This run uses the IHP SG13G2 PDK with a modified .lib file. The gates' delay, capacitance and power values were changed, so the results differ from those of the original IHP SG13G2. The other PDK files (.lef, .gds, wire RC) are unchanged.

File: src/rtl/pipe_source.sv
// Valid/ready stream source: emits num_items beats of an arithmetic sequence
// (start, step) with an optional idle gap between beats.
//
// state | meaning
// IDLE  | waiting for start_i, config not yet captured
// SEND  | beat presented, waiting for pipe_out_rdy
// GAP   | idle cycles between beats, gap counter running
// DONE  | one-cycle end-of-run pulse
module pipe_source #(
  parameter int DATA_W = 5,
  parameter int CNT_W  = 8,
  parameter int GAP_W  = 4
) (
  input  logic              clk_i,
  input  logic              reset_ni,
  input  logic              start_i,
  input  logic              abort_i,
  input  logic [CNT_W-1:0]  num_items_i,
  input  logic [DATA_W-1:0] start_val_i,
  input  logic [DATA_W-1:0] step_i,
  input  logic [GAP_W-1:0]  gap_i,
  output logic [DATA_W-1:0] output_val,
  output logic              pipe_out_valid,
  input  logic              pipe_out_rdy,
  output logic              busy_o,
  output logic              done_o,
  output logic              aborted_o,
  output logic [CNT_W-1:0]  sent_count_o
);

  typedef enum logic [1:0] {IDLE, SEND, GAP, DONE} state_e;

  state_e            state_q, state_d;
  logic [DATA_W-1:0] val_q, val_d;
  logic [DATA_W-1:0] step_q, step_d;
  logic [CNT_W-1:0]  num_q, num_d;
  logic [CNT_W-1:0]  cnt_q, cnt_d;
  logic [GAP_W-1:0]  gap_q, gap_d;
  logic [GAP_W-1:0]  gcnt_q, gcnt_d;
  logic              valid_q, valid_d;
  logic              aborted_q, aborted_d;

  logic xfer;
  logic last_beat;

  assign xfer = valid_q & pipe_out_rdy;
  // Compared against num-1 so a full-scale num_items never needs a wider counter.
  assign last_beat = (cnt_q == num_q - CNT_W'(1));

  always_comb begin
    state_d   = state_q;
    val_d     = val_q;
    step_d    = step_q;
    num_d     = num_q;
    cnt_d     = cnt_q;
    gap_d     = gap_q;
    gcnt_d    = gcnt_q;
    valid_d   = valid_q;
    aborted_d = aborted_q;
    case (state_q)
      IDLE: begin
        valid_d = 1'b0;
        if (start_i) begin
          num_d     = num_items_i;
          val_d     = start_val_i;
          step_d    = step_i;
          gap_d     = gap_i;
          cnt_d     = '0;
          aborted_d = 1'b0;
          if (num_items_i == '0) begin
            state_d = DONE;
          end else begin
            state_d = SEND;
            valid_d = 1'b1;
          end
        end
      end
      SEND: begin
        // Abort only takes effect on a transfer edge so a presented beat is never withdrawn.
        if (xfer) begin
          cnt_d = cnt_q + CNT_W'(1);
          val_d = val_q + step_q;
          if (last_beat) begin
            state_d = DONE;
            valid_d = 1'b0;
          end else if (abort_i) begin
            state_d   = DONE;
            valid_d   = 1'b0;
            aborted_d = 1'b1;
          end else if (gap_q == '0) begin
            valid_d = 1'b1;
          end else begin
            state_d = GAP;
            valid_d = 1'b0;
            gcnt_d  = gap_q;
          end
        end
      end
      GAP: begin
        if (abort_i) begin
          state_d   = DONE;
          aborted_d = 1'b1;
        end else if (gcnt_q == GAP_W'(1)) begin
          state_d = SEND;
          valid_d = 1'b1;
        end else begin
          gcnt_d = gcnt_q - GAP_W'(1);
        end
      end
      DONE: begin
        state_d = IDLE;
      end
      default: begin
        state_d = IDLE;
        valid_d = 1'b0;
      end
    endcase
  end

  always_ff @(posedge clk_i or negedge reset_ni) begin
    if (!reset_ni) begin
      state_q   <= IDLE;
      val_q     <= '0;
      step_q    <= '0;
      num_q     <= '0;
      cnt_q     <= '0;
      gap_q     <= '0;
      gcnt_q    <= '0;
      valid_q   <= 1'b0;
      aborted_q <= 1'b0;
    end else begin
      state_q   <= state_d;
      val_q     <= val_d;
      step_q    <= step_d;
      num_q     <= num_d;
      cnt_q     <= cnt_d;
      gap_q     <= gap_d;
      gcnt_q    <= gcnt_d;
      valid_q   <= valid_d;
      aborted_q <= aborted_d;
    end
  end

  assign output_val     = val_q;
  assign pipe_out_valid = valid_q;
  assign busy_o         = (state_q != IDLE);
  assign done_o         = (state_q == DONE);
  assign aborted_o      = aborted_q;
  assign sent_count_o   = cnt_q;

endmodule

File: config.mk
export PLATFORM = ihp-sg13g2
export DESIGN_NAME = pipe_source
export DESIGN_NICKNAME = d
export VERILOG_FILES = /design/src/rtl/pipe_source.sv
export SDC_FILE = /design/constraint.sdc
export NUM_CORES = 1
export LEC_CHECK = 0
export BUFFER_PORTS_ARGS = -buffer_cell sg13g2_buf_1
export CAP_MARGIN = 30
export CORE_MARGIN = 25
export CORE_UTILIZATION = 62
export CTS_BUF_LIST = sg13g2_buf_8
export DETAILED_ROUTE_END_ITERATION = 10
export HOLD_SLACK_MARGIN = 0.08
export LIB_FILES = /design/modified/sg13g2_stdcell_typ_1p20V_25C.lib
export PLACE_DENSITY_LB_ADDON = 0.2
export REMOVE_ABC_BUFFERS = 1
export SETUP_SLACK_MARGIN = 0.5
export SLEW_MARGIN = 20
export SYNTH_ARGS = -nofsm -noshare
export SYNTH_HDL_FRONTEND = slang
export SYNTH_SLANG_ARGS = --single-unit
File: constraint.sdc
create_clock -name clk_i -period 1.95 [get_ports clk_i]
set_clock_uncertainty 0.2 [all_clocks]
set_input_delay 0.39 -clock clk_i [delete_from_list [all_inputs] [get_ports clk_i]]
set_output_delay 0.39 -clock clk_i [all_outputs]
set_load 0.05 [all_outputs]
File: ihp-sg13g2_excerpts/config.mk
# From ihp-sg13g2/config.mk (excerpt)
# The design's config.mk overrides what is set with ?=.
export DONT_USE_CELLS += \
sg13g2_lgcp_1 \
sg13g2_sighold \
sg13g2_slgcp_1 \
sg13g2_dfrbp_2
export IO_PLACER_V ?= Metal2
export IO_PLACER_H ?= Metal3
export CORE_MARGIN ?= 17.5
export PLACE_DENSITY ?= 0.65
export MIN_ROUTING_LAYER    ?= Metal2
export MAX_ROUTING_LAYER    ?= Metal5
File: ihp-sg13g2_excerpts/tech.lef
# From ihp-sg13g2/lef/sg13g2_tech.lef (excerpt)
LAYER Metal1
  TYPE ROUTING ;
  DIRECTION HORIZONTAL ;
  PITCH 0.42 ;
  WIDTH 0.16 ;
END Metal1
LAYER Metal2
  TYPE ROUTING ;
  DIRECTION VERTICAL ;
  PITCH 0.48 ;
  WIDTH 0.20 ;
END Metal2
LAYER Metal3
  TYPE ROUTING ;
  DIRECTION HORIZONTAL ;
  PITCH 0.42 ;
  WIDTH 0.20 ;
END Metal3
LAYER Metal4
  TYPE ROUTING ;
  DIRECTION VERTICAL ;
  PITCH 0.48 ;
  WIDTH 0.20 ;
END Metal4
LAYER Metal5
  TYPE ROUTING ;
  DIRECTION HORIZONTAL ;
  PITCH 0.42 ;
  WIDTH 0.20 ;
END Metal5
# From ihp-sg13g2/lef/sg13g2_stdcell.lef (excerpt)
SITE CoreSite
  CLASS CORE ;
  SIZE 0.48 BY 3.78 ;
END CoreSite
File: ihp-sg13g2_excerpts/setRC.tcl
# From ihp-sg13g2/setRC.tcl (excerpt)
# Resistance in kohm and capacitance in pF, per um of wire. Final timing uses extracted values instead.
set_layer_rc -layer Metal2 -resistance 2.53519E-03 -capacitance 1.69121E-04
set_layer_rc -layer Metal3 -resistance 1.54329E-03 -capacitance 1.82832E-04
set_layer_rc -layer Metal4 -resistance 6.31424E-04 -capacitance 1.66454E-04
set_layer_rc -layer Metal5 -resistance 6.84051E-04 -capacitance 8.57431E-05
set_wire_rc -signal -resistance 2.07259E-03 -capacitance 1.73072E-04
set_wire_rc -clock -resistance 2.48603E-03 -capacitance 1.44812E-04
File: ihp-sg13g2_excerpts/modified/cells.lib
/* modified .lib (not the original values) */
/* Excerpt of the modified library that the flow read. Cells: for some kinds of gate, the type with
   the most total area after synthesis of the first run. It also covers part of the worst setup path
   after layout of the first run. Some of that path's arcs have their delay table, with only the
   index points near the path's slews and loads. Further tables are examples, with their first few
   index points only. Everything else is left out. */
/* /design/modified/sg13g2_stdcell_typ_1p20V_25C.lib (modified) */
library (sg13g2_stdcell_typ_1p20V_25C) {
  delay_model : table_lookup;
  capacitive_load_unit (1,pf);
  leakage_power_unit : "1pW";
  time_unit : "1ns";
  voltage_unit : "1V";
  input_threshold_pct_fall : 50;
  input_threshold_pct_rise : 50;
  nom_voltage : 1.2;
  output_threshold_pct_fall : 50;
  output_threshold_pct_rise : 50;
  slew_lower_threshold_pct_fall : 20;
  slew_lower_threshold_pct_rise : 20;
  slew_upper_threshold_pct_fall : 80;
  slew_upper_threshold_pct_rise : 80;
  power_lut_template (POWER_7x7ds1) {
    variable_1 : input_transition_time;
    variable_2 : total_output_net_capacitance;
  }
  lu_table_template (TIMING_DELAY_7x7ds1) {
    variable_1 : input_net_transition;
    variable_2 : total_output_net_capacitance;
  }
  power_lut_template (passive_POWER_7x1ds1) {
    variable_1 : input_transition_time;
  }
  cell (sg13g2_a21oi_1) {
    area : 9.072;
    cell_leakage_power : 44.646;
    pin (Y) {
      direction : "output";
      function : "!((A1*A2)+B1)";
      timing () {
        related_pin : "A1";
        timing_sense : negative_unate;
        timing_type : combinational;
        cell_rise (TIMING_DELAY_7x7ds1) {
          index_1 ("0.0186, 0.0966, 0.174, 0.3294");
          index_2 ("0.001, 0.0234");
          values ( \
            "0.0290843, 0.110796", \
            "0.0450416, 0.13092", \
            "0.0537767, 0.14784", \
            "0.0646294, 0.177679" \
          );
        }
      }
    }
    pin (A1) {
      direction : "input";
      capacitance : 0.00265225;
    }
    pin (A2) {
      direction : "input";
      capacitance : 0.00268355;
    }
    pin (B1) {
      direction : "input";
      capacitance : 0.0025329;
    }
  }
  cell (sg13g2_and2_1) {
    area : 9.072;
    cell_leakage_power : 52.2918;
    pin (X) {
      direction : "output";
      function : "(A*B)";
      timing () {
        related_pin : "A";
        timing_sense : positive_unate;
        timing_type : combinational;
        cell_rise (TIMING_DELAY_7x7ds1) {
          index_1 ("0.0186, 0.0966, 0.174");
          index_2 ("0.001, 0.0234");
          values ( \
            "0.0609937, 0.124275", \
            "0.0906082, 0.154785", \
            "0.110042, 0.174979" \
          );
        }
      }
    }
    pin (A) {
      direction : "input";
      capacitance : 0.00244086;
    }
    pin (B) {
      direction : "input";
      capacitance : 0.00243468;
    }
  }
  cell (sg13g2_buf_2) {
    area : 9.072;
    cell_leakage_power : 70.8025;
    pin (X) {
      direction : "output";
      function : "A";
    }
    pin (A) {
      direction : "input";
      capacitance : 0.00280261;
    }
  }
  cell (sg13g2_dfrbpq_1) {
    area : 48.9888;
    cell_leakage_power : 311.415;
    pin (Q) {
      direction : "output";
      function : "IQ";
      timing () {
        related_pin : "CLK";
        timing_sense : non_unate;
        timing_type : rising_edge;
        cell_rise (TIMING_DELAY_7x7ds1) {
          index_1 ("0.0186, 0.0966, 0.174");
          index_2 ("0.0234, 0.039");
          values ( \
            "0.132934, 0.158923", \
            "0.155821, 0.18188", \
            "0.17115, 0.197203" \
          );
        }
      }
    }
    pin (CLK) {
      direction : "input";
      capacitance : 0.00290816;
      internal_power () {
        rise_power (passive_POWER_7x1ds1) {
          index_1 ("0.0186, 0.0966");
          values ( \
            "0.00927931, 0.00895482" \
          );
        }
      }
    }
    pin (D) {
      direction : "input";
      capacitance : 0.0014906;
    }
    pin (RESET_B) {
      direction : "input";
      capacitance : 0.00534099;
    }
    ff (IQ,IQN) {
      clear : "RESET_B'";
      clocked_on : "CLK";
      next_state : "D";
    }
  }
  cell (sg13g2_dlygate4sd3_1) {
    area : 16.3296;
    pin (X) {
      direction : "output";
      function : "A";
      timing () {
        related_pin : "A";
        timing_sense : positive_unate;
        timing_type : combinational;
        cell_rise (TIMING_DELAY_7x7ds1) {
          index_1 ("0.0186, 0.0966, 0.174");
          index_2 ("0.001, 0.0234");
          values ( \
            "0.33815, 0.414496", \
            "0.377956, 0.454339", \
            "0.407361, 0.483662" \
          );
        }
      }
    }
    pin (A) {
      direction : "input";
      capacitance : 0.00160687;
    }
  }
  cell (sg13g2_inv_1) {
    area : 5.4432;
    cell_leakage_power : 33.3917;
    pin (Y) {
      direction : "output";
      function : "!(A)";
      timing () {
        related_pin : "A";
        timing_sense : negative_unate;
        timing_type : combinational;
        cell_rise (TIMING_DELAY_7x7ds1) {
          index_1 ("0.0186, 0.0966, 0.174");
          index_2 ("0.001, 0.0234, 0.039");
          values ( \
            "0.0180969, 0.0747093, 0.112761", \
            "0.0350534, 0.112094, 0.151661", \
            "0.0435242, 0.141706, 0.185889" \
          );
        }
      }
    }
    pin (A) {
      direction : "input";
      capacitance : 0.00206456;
    }
  }
  cell (sg13g2_mux2_1) {
    area : 18.144;
    cell_leakage_power : 98.5356;
    pin (X) {
      direction : "output";
      function : "(!S*A0)+(S*A1)";
      timing () {
        related_pin : "A0";
        timing_sense : positive_unate;
        timing_type : combinational;
        cell_rise (TIMING_DELAY_7x7ds1) {
          index_1 ("0.0186, 0.0966");
          index_2 ("0.001, 0.0234");
          values ( \
            "0.0474351, 0.0898365", \
            "0.068758, 0.111359" \
          );
        }
      }
      internal_power () {
        related_pin : "S";
        rise_power (POWER_7x7ds1) {
          index_1 ("0.0186, 0.0966");
          index_2 ("0.001, 0.0234");
          values ( \
            "0.0111644, 0.0116326", \
            "0.0110521, 0.0114965" \
          );
        }
      }
    }
    pin (A0) {
      direction : "input";
      capacitance : 0.00214102;
    }
    pin (A1) {
      direction : "input";
      capacitance : 0.00222115;
    }
    pin (S) {
      direction : "input";
      capacitance : 0.00388874;
    }
  }
  cell (sg13g2_nand2_1) {
    area : 7.2576;
    cell_leakage_power : 45.4975;
    pin (Y) {
      direction : "output";
      function : "!(A*B)";
    }
    pin (A) {
      direction : "input";
      capacitance : 0.00222217;
    }
    pin (B) {
      direction : "input";
      capacitance : 0.00229315;
    }
  }
  cell (sg13g2_nand4_1) {
    area : 10.8864;
    pin (Y) {
      direction : "output";
      function : "!(A*B*C*D)";
      timing () {
        related_pin : "B";
        timing_sense : negative_unate;
        timing_type : combinational;
        cell_fall (TIMING_DELAY_7x7ds1) {
          index_1 ("0.0186, 0.0966, 0.174");
          index_2 ("0.001, 0.0234");
          values ( \
            "0.0726477, 0.254182", \
            "0.0990466, 0.28685", \
            "0.117847, 0.317827" \
          );
        }
      }
    }
    pin (A) {
      direction : "input";
      capacitance : 0.00221069;
    }
    pin (B) {
      direction : "input";
      capacitance : 0.00231796;
    }
    pin (C) {
      direction : "input";
      capacitance : 0.00233238;
    }
    pin (D) {
      direction : "input";
      capacitance : 0.00230949;
    }
  }
  cell (sg13g2_nor2_1) {
    area : 7.2576;
    cell_leakage_power : 35.6571;
    pin (Y) {
      direction : "output";
      function : "!(A+B)";
    }
    pin (A) {
      direction : "input";
      capacitance : 0.00234132;
    }
    pin (B) {
      direction : "input";
      capacitance : 0.00224768;
    }
  }
  cell (sg13g2_nor2b_1) {
    area : 9.072;
    pin (Y) {
      direction : "output";
      function : "!(A+!B_N)";
      timing () {
        related_pin : "B_N";
        timing_sense : positive_unate;
        timing_type : combinational;
        cell_rise (TIMING_DELAY_7x7ds1) {
          index_1 ("0.0186, 0.0966, 0.174");
          index_2 ("0.001, 0.0234");
          values ( \
            "0.061107, 0.172719", \
            "0.0896146, 0.201437", \
            "0.107941, 0.219917" \
          );
        }
      }
    }
    pin (A) {
      direction : "input";
      capacitance : 0.00225108;
    }
    pin (B_N) {
      direction : "input";
      capacitance : 0.00174477;
    }
  }
  cell (sg13g2_o21ai_1) {
    area : 9.072;
    cell_leakage_power : 88.648;
    pin (Y) {
      direction : "output";
      function : "!((A1+A2)*B1)";
      timing () {
        related_pin : "A1";
        timing_sense : negative_unate;
        timing_type : combinational;
        cell_rise (TIMING_DELAY_7x7ds1) {
          index_1 ("0.0186, 0.0966, 0.174");
          index_2 ("0.001, 0.0234, 0.039");
          values ( \
            "0.0621626, 0.207973, 0.307815", \
            "0.0886739, 0.23811, 0.338215", \
            "0.105912, 0.263901, 0.364373" \
          );
        }
      }
      internal_power () {
        related_pin : "B1";
        rise_power (POWER_7x7ds1) {
          index_1 ("0.0186, 0.0966, 0.174");
          index_2 ("0.001, 0.0234");
          values ( \
            "0.00189875, 0.00247455", \
            "0.0017268, 0.00220992", \
            "0.00189305, 0.00204774" \
          );
        }
      }
    }
    pin (A1) {
      direction : "input";
      capacitance : 0.00246123;
    }
    pin (A2) {
      direction : "input";
      capacitance : 0.00243864;
    }
    pin (B1) {
      direction : "input";
      capacitance : 0.00234303;
    }
  }
  cell (sg13g2_or2_1) {
    area : 9.072;
    cell_leakage_power : 65.4901;
    pin (X) {
      direction : "output";
      function : "(A+B)";
    }
    pin (A) {
      direction : "input";
      capacitance : 0.00254281;
    }
    pin (B) {
      direction : "input";
      capacitance : 0.00236603;
    }
  }
  cell (sg13g2_or4_2) {
    area : 16.3296;
    pin (X) {
      direction : "output";
      function : "(A+B+C+D)";
      timing () {
        related_pin : "B";
        timing_sense : positive_unate;
        timing_type : combinational;
        cell_rise (TIMING_DELAY_7x7ds1) {
          index_1 ("0.0966, 0.174");
          index_2 ("0.001, 0.0468");
          values ( \
            "0.0724494, 0.117353", \
            "0.091473, 0.137504" \
          );
        }
      }
    }
    pin (A) {
      direction : "input";
      capacitance : 0.00264496;
    }
    pin (B) {
      direction : "input";
      capacitance : 0.00256998;
    }
    pin (C) {
      direction : "input";
      capacitance : 0.0025374;
    }
    pin (D) {
      direction : "input";
      capacitance : 0.0024494;
    }
  }
  cell (sg13g2_xnor2_1) {
    area : 14.5152;
    cell_leakage_power : 103.227;
    pin (Y) {
      direction : "output";
      function : "!(A^B)";
      timing () {
        related_pin : "A";
        timing_sense : non_unate;
        timing_type : combinational;
        cell_rise (TIMING_DELAY_7x7ds1) {
          index_1 ("0.0186, 0.0966");
          index_2 ("0.001, 0.0234");
          values ( \
            "0.0348135, 0.119306", \
            "0.0524402, 0.139893" \
          );
        }
      }
    }
    pin (A) {
      direction : "input";
      capacitance : 0.00601532;
    }
    pin (B) {
      direction : "input";
      capacitance : 0.00544449;
    }
  }
}
Results with the modified .lib:
==> Use of the excerpt's cells after synthesis of the first run <==
{ "synth_cells_by_type": {"columns": ["cell", "n", "area_um2"], "rows": [
  ["dfrbpq_1", 38, 1861.6],
  ["mux2_1", 19, 344.7],
  ["o21ai_1", 22, 199.6],
  ["a21oi_1", 17, 154.2],
  ["nand2_1", 16, 116.1],
  ["nor2_1", 16, 116.1],
  ["xnor2_1", 6, 87.1],
  ["inv_1", 13, 70.8],
  ["nand4_1", 6, 65.3],
  ["nor2b_1", 7, 63.5],
  ["or2_1", 4, 36.3],
  ["and2_1", 3, 27.2],
  ["buf_2", 3, 27.2],
  ["or4_2", 1, 16.3],
  ["types not in the excerpt (16)", 71, 812.5],
  ["total", 242, 3998.6]
]} }

==> Worst setup path after layout of the first run, arc by arc <==
With extracted wires. A load is pins plus wire; the timer also models wire resistance, so a delay can differ from the table's value at that load.
{ "layout_launch": {"path_kind": "reg-to-reg", "launch_clock_arrival_ns": 0.1677} }
{ "layout_arcs": {"columns": ["cell", "arc", "edges", "wire_delay_in_ns", "input_transition_ns", "fanout", "load_cap_pF", "cell_delay_ns"], "rows": [
  ["dfrbpq_1", "CLK -> Q", "rise -> rise", 0.0000, 0.0264, 7, 0.0337, 0.1521],
  ["nor2b_1", "B_N -> Y", "rise -> rise", 0.0006, 0.0853, 3, 0.0146, 0.1531],
  ["nor3_1", "C -> Y", "rise -> fall", 0.0000, 0.1176, 1, 0.0046, 0.0538],
  ["a221oi_1", "A2 -> Y", "fall -> rise", 0.0000, 0.0349, 2, 0.0147, 0.1530],
  ["or4_2", "B -> X", "rise -> rise", 0.0003, 0.1496, 6, 0.0253, 0.1093],
  ["nand4_1", "B -> Y", "rise -> fall", 0.0006, 0.0399, 2, 0.0096, 0.1497],
  ["a21oi_1", "A1 -> Y", "fall -> rise", 0.0001, 0.1469, 1, 0.0025, 0.0567],
  ["dlygate4sd3_1", "A -> X", "rise -> rise", 0.0000, 0.0328, 1, 0.0024, 0.3500]
]} }
{ "layout_capture": {"t_arrival_ns": 1.3472, "required_time_ns": 1.8461, "slack_ns": 0.4989} }

Results with the modified .lib:
==> qor.csv, run 1 <==
metric,value,unit
WL/cell,28.54,um
WS Path Type,flop to flop,
period utilization,74.42,%
status,"finished, final reports clean",
GRT Overall Usage,8.119,%
post-synthesis compound-gate area fraction,14.92,%
Critical R2R Launch,sent_count_o[2],
Via Count,2382,
vias in the first global route,2315,
Final Max Slew Viols,0,
drt via density,6.767,
pin count of the biggest net entering global routing,9,
Max Cap Viol,0,
Least-Margin Pin Slew,246.1,ps
critical path data arrival time,1350,ps
Detail Placement HPWL,6121,um
H-tree depth,3,
busiest grt layer,Metal2,
Placer Congestion,0.4876,
CTS Buffer Depth,2,
antenna violations before repair,0,
Clock Latency Late Sink,170,ps
DRC violations left,0,
simple-gate share of the synthesized area,22.19,%
clock-pin slew on the worst setup and hold paths,30,ps
pwr/cell area,632.9,nW/um^2
HP Start,step_q[1],
GR Util Metal3,11.73,%
Final Hold Viols,0,
die area,16980,sq um
starting density of the core,66.39,%
largest area contributor in the netlist,dfrbpq_1,
sequential share of the synthesized area,46.56,%
initial DRC count,200,
final setup fails,0,
library cells used by synthesis,30,
PortBufs,43,
fmax,0.6891,GHz
RSZ-0062 raised after global routing,yes,
total CTS buffers,9,
Max-slew headroom,90.18,%
fill cell count,176,
Hold EP,output_val[1],
drt pass-1 iters,4,
synth warn,1,
hold path cells,3,
cells after synthesis,242,
CTS root buf,buf_8,
# IOs,44,
share of cells above drive strength 1,6.534,%
CP max FO,7,
Gate power share,43.7,%
Setup crit start kind,flop,
Worst Path Required,1850,ps
Synth area leaders,"dfrbpq_1 47%, mux2_1 8.6%, o21ai_1 5.0%",
sequential power share,43.4,%
first-pass GRT wire length,15800,um
CTS Sinks,38,
Lkg Pwr,49.54,nW
core footprint,6024,sq um
synthesized area per cell,16.52,sq um
grt Metal4 use,0.5531,%
CTS tree,done,
Net Sw Power,1.200,mW
final setup TNS,0,ps
Crit Reg-Reg Endpoint,pipe_out_valid,
Total Wirelength,10050,um
clock group share of total power,12.9,%
tap cells,0,
placement-stage cell area,4373,sq um
max-fanout violation count,0,
proportion of synthesized area in mux cells,8.622,%
largest family of logic cells by synthesized area,simple AND/OR/NAND/NOR gates,
"Remaining Overflow, GRT",0,
die height,130.3,um
Final Total Pwr,3.382,mW
Rows,20,
post-synthesis register bit count,38,
mapped cell area,3999,sq um
top-area cell type share of the netlist area,46.56,%
"antenna viol nets, final",0,
# diodes,0,
fin area,5343,sq um
sw frac,35.48,%
hold crit path type,flop to flop,
worst vdd ir,5.390,mV
xor and xnor area share after synthesis,4.356,%
Chip Width,130.3,um
minimum clock period after layout,1451,ps
CP endpoint kind,flop,
Nets,379,
layout overhead on the synthesized area,33.62,%
internal power,2.182,mW
R2R depth,7,
Metal2 capacity usage during global routing,21.36,%
FF-to-FF setup slack,500,ps
layout make-up:
cell class,count,area [sq um],share of cell area (%)
Clock buffer,9,212.3,3.973
Clock inverter,2,10.89,0.2037
Inverter,13,70.76,1.324
Multi-Input combinational cell,184,2014,37.69
Sequential cell,38,1862,34.84
Timing Repair Buffer,106,1174,21.97
worst max-delay path by stage:
| stage | to | startpoint | depth (start not counted) | slack (ps) |
|---|---|---|---|---|
| after floorplan | output_val[4] | start_i | 5 | 620 |
| after global placement | output_val[2] | start_i | 7 | 570 |
| after detailed placement | output_val[4] | pipe_out_rdy | 7 | 480 |
| after CTS | pipe_out_valid | sent_count_o[0] | 8 | 560 |
| after global routing | pipe_out_valid | sent_count_o[2] | 7 | 460 |
| final | pipe_out_valid | sent_count_o[2] | 7 | 500 |
power groups by stage:
stage / logic (mW) / registers, mW / clock network (mW)
floorplan: 0.683 / 1.57 / 0
detailed placement: 1.08 / 1.48 / 0
finish: 1.48 / 1.47 / 0.437
global route: 1.61 / 1.50 / 0.469
global placement: 1.05 / 1.47 / 0
CTS: 1.39 / 1.44 / 0.435
layout by cell type (no fill, tap or decap):
master / instances
dlygate4sd3_1: 44
nand2b_1: 8
buf_1: 59
dfrbpq_1: 38
nand2b_2: 1
buf_8: 9
nor2_1: 15
or3_1: 1
nor4_2: 2
inv_1: 15
or4_1: 1
a21oi_1: 17
a22oi_1: 10
a21o_1: 6
nor2_2: 5
nand4_1: 6
xor2_1: 6
nand3b_1: 5
and2_1: 3
nand2_1: 14
nand2_2: 2
buf_2: 3
or2_1: 4
mux2_1: 19
nor3_1: 7
o21ai_1: 22
nor4_1: 5
or4_2: 1
a221oi_1: 4
nor2b_1: 7
xnor2_1: 6
nand3_1: 7
flip-flops by register name, summed over array words and instances, names as in the netlist:
| name | flops |
|---|---|
| num_q | 8 |
| sent_count_o | 8 |
| aborted_o | 1 |
| gcnt_q | 4 |
| gap_q | 4 |
| step_q | 5 |
| pipe_out_valid | 1 |
| state_q | 2 |
| output_val | 5 |
metrics by stage:
step / worst slack [ps] / hold WS [ps] / util, % / cells
finish: 498.9 / 80.74 / 88.70 / 352
floorplan: 622.6 / -33.01 / - / 235
detailed placement: 483.7 / -29.55 / 72.59 / 295
global route: 460.1 / 101.3 / 88.70 / 352
CTS: 563.2 / 83.18 / 88.22 / 350
global placement: 567.0 / -29.53 / 72.59 / 295
synth_stat cells:
cell type  number
nand3_1         7
nor2_2          4
buf_2           3
o21ai_1        22
xnor2_1         6
dfrbpq_1       38
nand4_1         6
nor3_1          7
nand2b_2        1
a21oi_1        17
nand3b_1        5
or3_1           1
buf_4           1
nor4_2          2
or4_1           1
a22oi_1        10
a21o_1          6
nand2_1        16
a221oi_1        4
nor4_1          5
buf_1           3
or2_1           4
or4_2           1
nor2b_1         7
inv_1          13
nor2_1         16
mux2_1         19
nand2b_1        8
xor2_1          6
and2_1          3
cell families after synthesis:
kind of cell / after synthesis
flip-flops: 38
AND/OR/NAND/NOR: 94
XOR/XNOR: 12
buffers and inverters: 20
multiplexers: 19
AO/OA/AOI/OAI: 59
critical path: stages, from the launching register on:
cell and delay [ps]:
dfrbpq_1 150, nor2b_1 150, nor3_1 50, a221oi_1 150, or4_2 110, nand4_1 150, a21oi_1 60, dlygate4sd3_1 350
repair_timing:
| item | CTS | global route |
|---|---|---|
| setup buffers | 0 | 2 |
| hold buffers | 44 | 0 |
| resized for setup | 0 | 5 |
| setup endpoints to repair | 0 | 7 |
| endpoints found under the hold margin | 37 | 0 |
layer usage:
metal   vias to the layer above  routed length, um  part of all wire [%]
Metal4                        0                952                   9.5
Metal5                        -                  0                     0
Metal2                     1108               4888                    49
Metal1                     1120                  -                     -
Metal3                      154               4207                    42
Note: power is estimated with default switching activity, not from simulation.
==> run 2: changes to the inputs <==
--- a/config.mk
+++ b/config.mk
@@ -5,10 +5,11 @@
 export SDC_FILE = /design/constraint.sdc
 export NUM_CORES = 1
 export LEC_CHECK = 0
+export ABC_AREA = 1
 export BUFFER_PORTS_ARGS = -buffer_cell sg13g2_buf_1
 export CAP_MARGIN = 30
 export CORE_MARGIN = 25
-export CORE_UTILIZATION = 62
+export CORE_UTILIZATION = 57
 export CTS_BUF_LIST = sg13g2_buf_8
 export DETAILED_ROUTE_END_ITERATION = 10
 export HOLD_SLACK_MARGIN = 0.08
==> constraint.sdc (replaced) <==
create_clock -name clk_i -period 1.4 [get_ports clk_i]
set_clock_uncertainty 0.2 [all_clocks]
set_input_delay 0.28 -clock clk_i [delete_from_list [all_inputs] [get_ports clk_i]]
set_output_delay 0.28 -clock clk_i [all_outputs]
set_load 0.05 [all_outputs]
Results with the modified .lib:
==> run 2 against run 1 <==
Compared with the run above:
- hold slack worse by 7.8 ps
- register-to-register slack worse by 350 ps
- global-route usage up 0.52 points
- fmax up 16%
- sequential power up 49%
- synthesized area down 2.2%
- cell count up 16%
- count of clock-buffer cells in the layout unchanged
- setup slack worse by 350 ps
- die area up 3.9%
- final area up 18%
- power up 75%
- largest cell class unchanged
- highest routed layer is now Metal5
==> qor.csv, run 2 <==
metric,value,unit
Least-Margin Pin Slew,275.4,ps
layout overhead on the synthesized area,60.60,%
critical path's slowest cell,nor4_1,
WL/cell,36.59,um
RSZ-0062 raised after global routing,yes,
Placer Congestion,0.4924,
period utilization,89.20,%
Setup crit start kind,flop,
fill cell count,87,
GRT Overall Usage,8.640,%
WS Path Type,flop to flop,
Rows,21,
clock-pin slew on the worst setup and hold paths,30,ps
max-fanout violation count,0,
most frequent cells in the layout,"48 x buf_1, 45 x dlygate4sd3_1, 35 x inv_1, 33 x buf_8, 30 x a21oi_1",
worst vdd ir,7.138,mV
Clock Latency Late Sink,180,ps
Storage cell area,1889,sq um
synthesized area per cell,14.75,sq um
Final Hold Viols,0,
total CTS buffers,9,
CP max FO,6,
critical path data arrival time,1150,ps
Post-Place Cells,318,
CTS Sinks,38,
library cells used by synthesis,28,
die area,17640,sq um
cells after synthesis,265,
largest area contributor in the netlist,dfrbpq_1,
# diodes,0,
final setup fails,0,
core footprint,6516,sq um
drt via density,7.010,
Critical Path Max Stage Delay,140,ps
Max Cap Viol,0,
top-area cell type share of the netlist area,47.61,%
Max-slew headroom,89.02,%
hold crit path type,flop to flop,
"antenna viol nets, final",0,
mapped cell area,3910,sq um
H-tree depth,3,
DRC violations left,0,
# IOs,44,
vias in the first global route,2477,
Detail Placement HPWL,5794,um
pin count of the biggest net entering global routing,9,
first-pass GRT wire length,17160,um
"Remaining Overflow, GRT",0,
fmax,0.8008,GHz
ys flop type,dfrbpq_1,
synth warn,1,
Nets,434,
"commonest non-fill, non-tap cell in the layout",buf_1,
Worst Path Required,1300,ps
drt pass-1 iters,5,
Via Count,2853,
Chip Width,132.8,um
PortBufs,43,
sequential share of the synthesized area,47.61,%
"CP delay by family, top",simple AND/OR/NAND/NOR gates,
multi-input combinational cell area,1974,sq um
CP endpoint kind,flop,
die height,132.8,um
minimum clock period after layout,1249,ps
CTS root buf,buf_8,
Final Util,96.38,%
CTS Buffer Depth,2,
Total Wirelength,14890,um
Critical path buffers and inverters,1,
Synth area leaders,"dfrbpq_1 48%, a21oi_1 9.5%, nor2_1 7.8%",
worst-path cell chain,nor2_2 -> nand2b_2 -> nor4_1 -> a21oi_1 -> nor2_2 -> a21oi_2 -> nand3_1 -> buf_4 -> a21oi_2 -> a21oi_1,
post-synthesis register bit count,38,
Final Max Slew Viols,0,
Lkg Pwr,47.57,nW
initial DRC count,332,
most frequent cell after synthesis,nor2_1,
antenna violations before repair,0,
CTS tree,done,
top cell types by occurrence after synthesis,"42 x nor2_1, 41 x a21oi_1, 40 x inv_1, 38 x dfrbpq_1, 17 x nand2_1",
pwr/cell area,942.8,nW/um^2
tap cells,0,
starting density of the core,60.01,%
fin cells,407,
status,"finished, final reports clean",
share of cells above drive strength 1,30.22,%
==> run 2: cell families after synthesis <==
group,Yosys count,synth area share (%)
AO/OA/AOI/OAI,57,14.11
XOR/XNOR,18,6.682
buffers and inverters,45,6.497
flip-flops,38,47.61
multiplexers,6,2.784
AND/OR/NAND/NOR,101,22.32
==> run 2: timing repair <==
| action | in CTS | in global routing |
|---|---|---|
| setup endpoints to repair | 55 | 48 |
| hold buffers | 51 | 2 |
| pin swaps | 12 | 16 |
| hold endpoints to repair | 37 | 5 |
| gates resized for setup | 84 | 71 |
| setup buffers | 17 | 8 |
==> run 2: layout make-up <==
type | instances | share of cell area, %
Clock inverter | 2 | 0.1734
Inverter | 41 | 4.132
Clock buffer | 9 | 3.381
Multi-Input combinational cell | 182 | 31.44
Timing Repair Buffer | 135 | 30.80
Sequential cell | 38 | 30.08
==> run 2: power breakdown <==
group	total [mW]	switching [mW]	internal (mW)
clock network	0.668	0.362	0.306
logic	3.06	1.76	1.30
registers	2.19	0.356	1.84
==> run 2: metrics by stage <==
step	hold WS [ps]	setup slack, ps	area, sq um	total power, mW	TNS, ps
after floorplan	-46.83	-224.8	3881	3.334	-1618
after global placement	-36.45	284.8	4315	3.731	0
after detailed placement	-33.54	255.7	4315	3.778	0
after CTS	-20.41	321.0	5888	5.094	0
after global routing	81.74	85.15	6280	6.169	0
final	72.91	151.2	6280	5.920	0
==> run 2: routing by layer <==
metal	wire length, um	up-vias	track usage [%]	part of all wire (%)
Metal5	60	-	0	0.40
Metal4	2487	11	0.1305	17
Metal3	5581	311	12.04	37
Metal2	6761	1361	23.81	45
Metal1	-	1170	-	-
==> run 2: worst paths after layout <==
path                                 start          to  slack, ps  cells after the start
worst max-delay path              num_q[0]   gcnt_q[0]        150                     10
max in group asynchronous         reset_ni    num_q[1]        490                      3
worst min register to register  state_q[1]  state_q[0]         70                      3
worst max register to register    num_q[0]   gcnt_q[0]        150                     10
min in group asynchronous         reset_ni    gap_q[2]        140                      1
worst min-delay path            state_q[1]  state_q[0]         70                      3
==> run 2: worst min-delay path, stage by stage (launching register included) <==
cell      delay (ps)
dfrbpq_2         130
inv_4             30
a21oi_1           50
a21oi_1           40
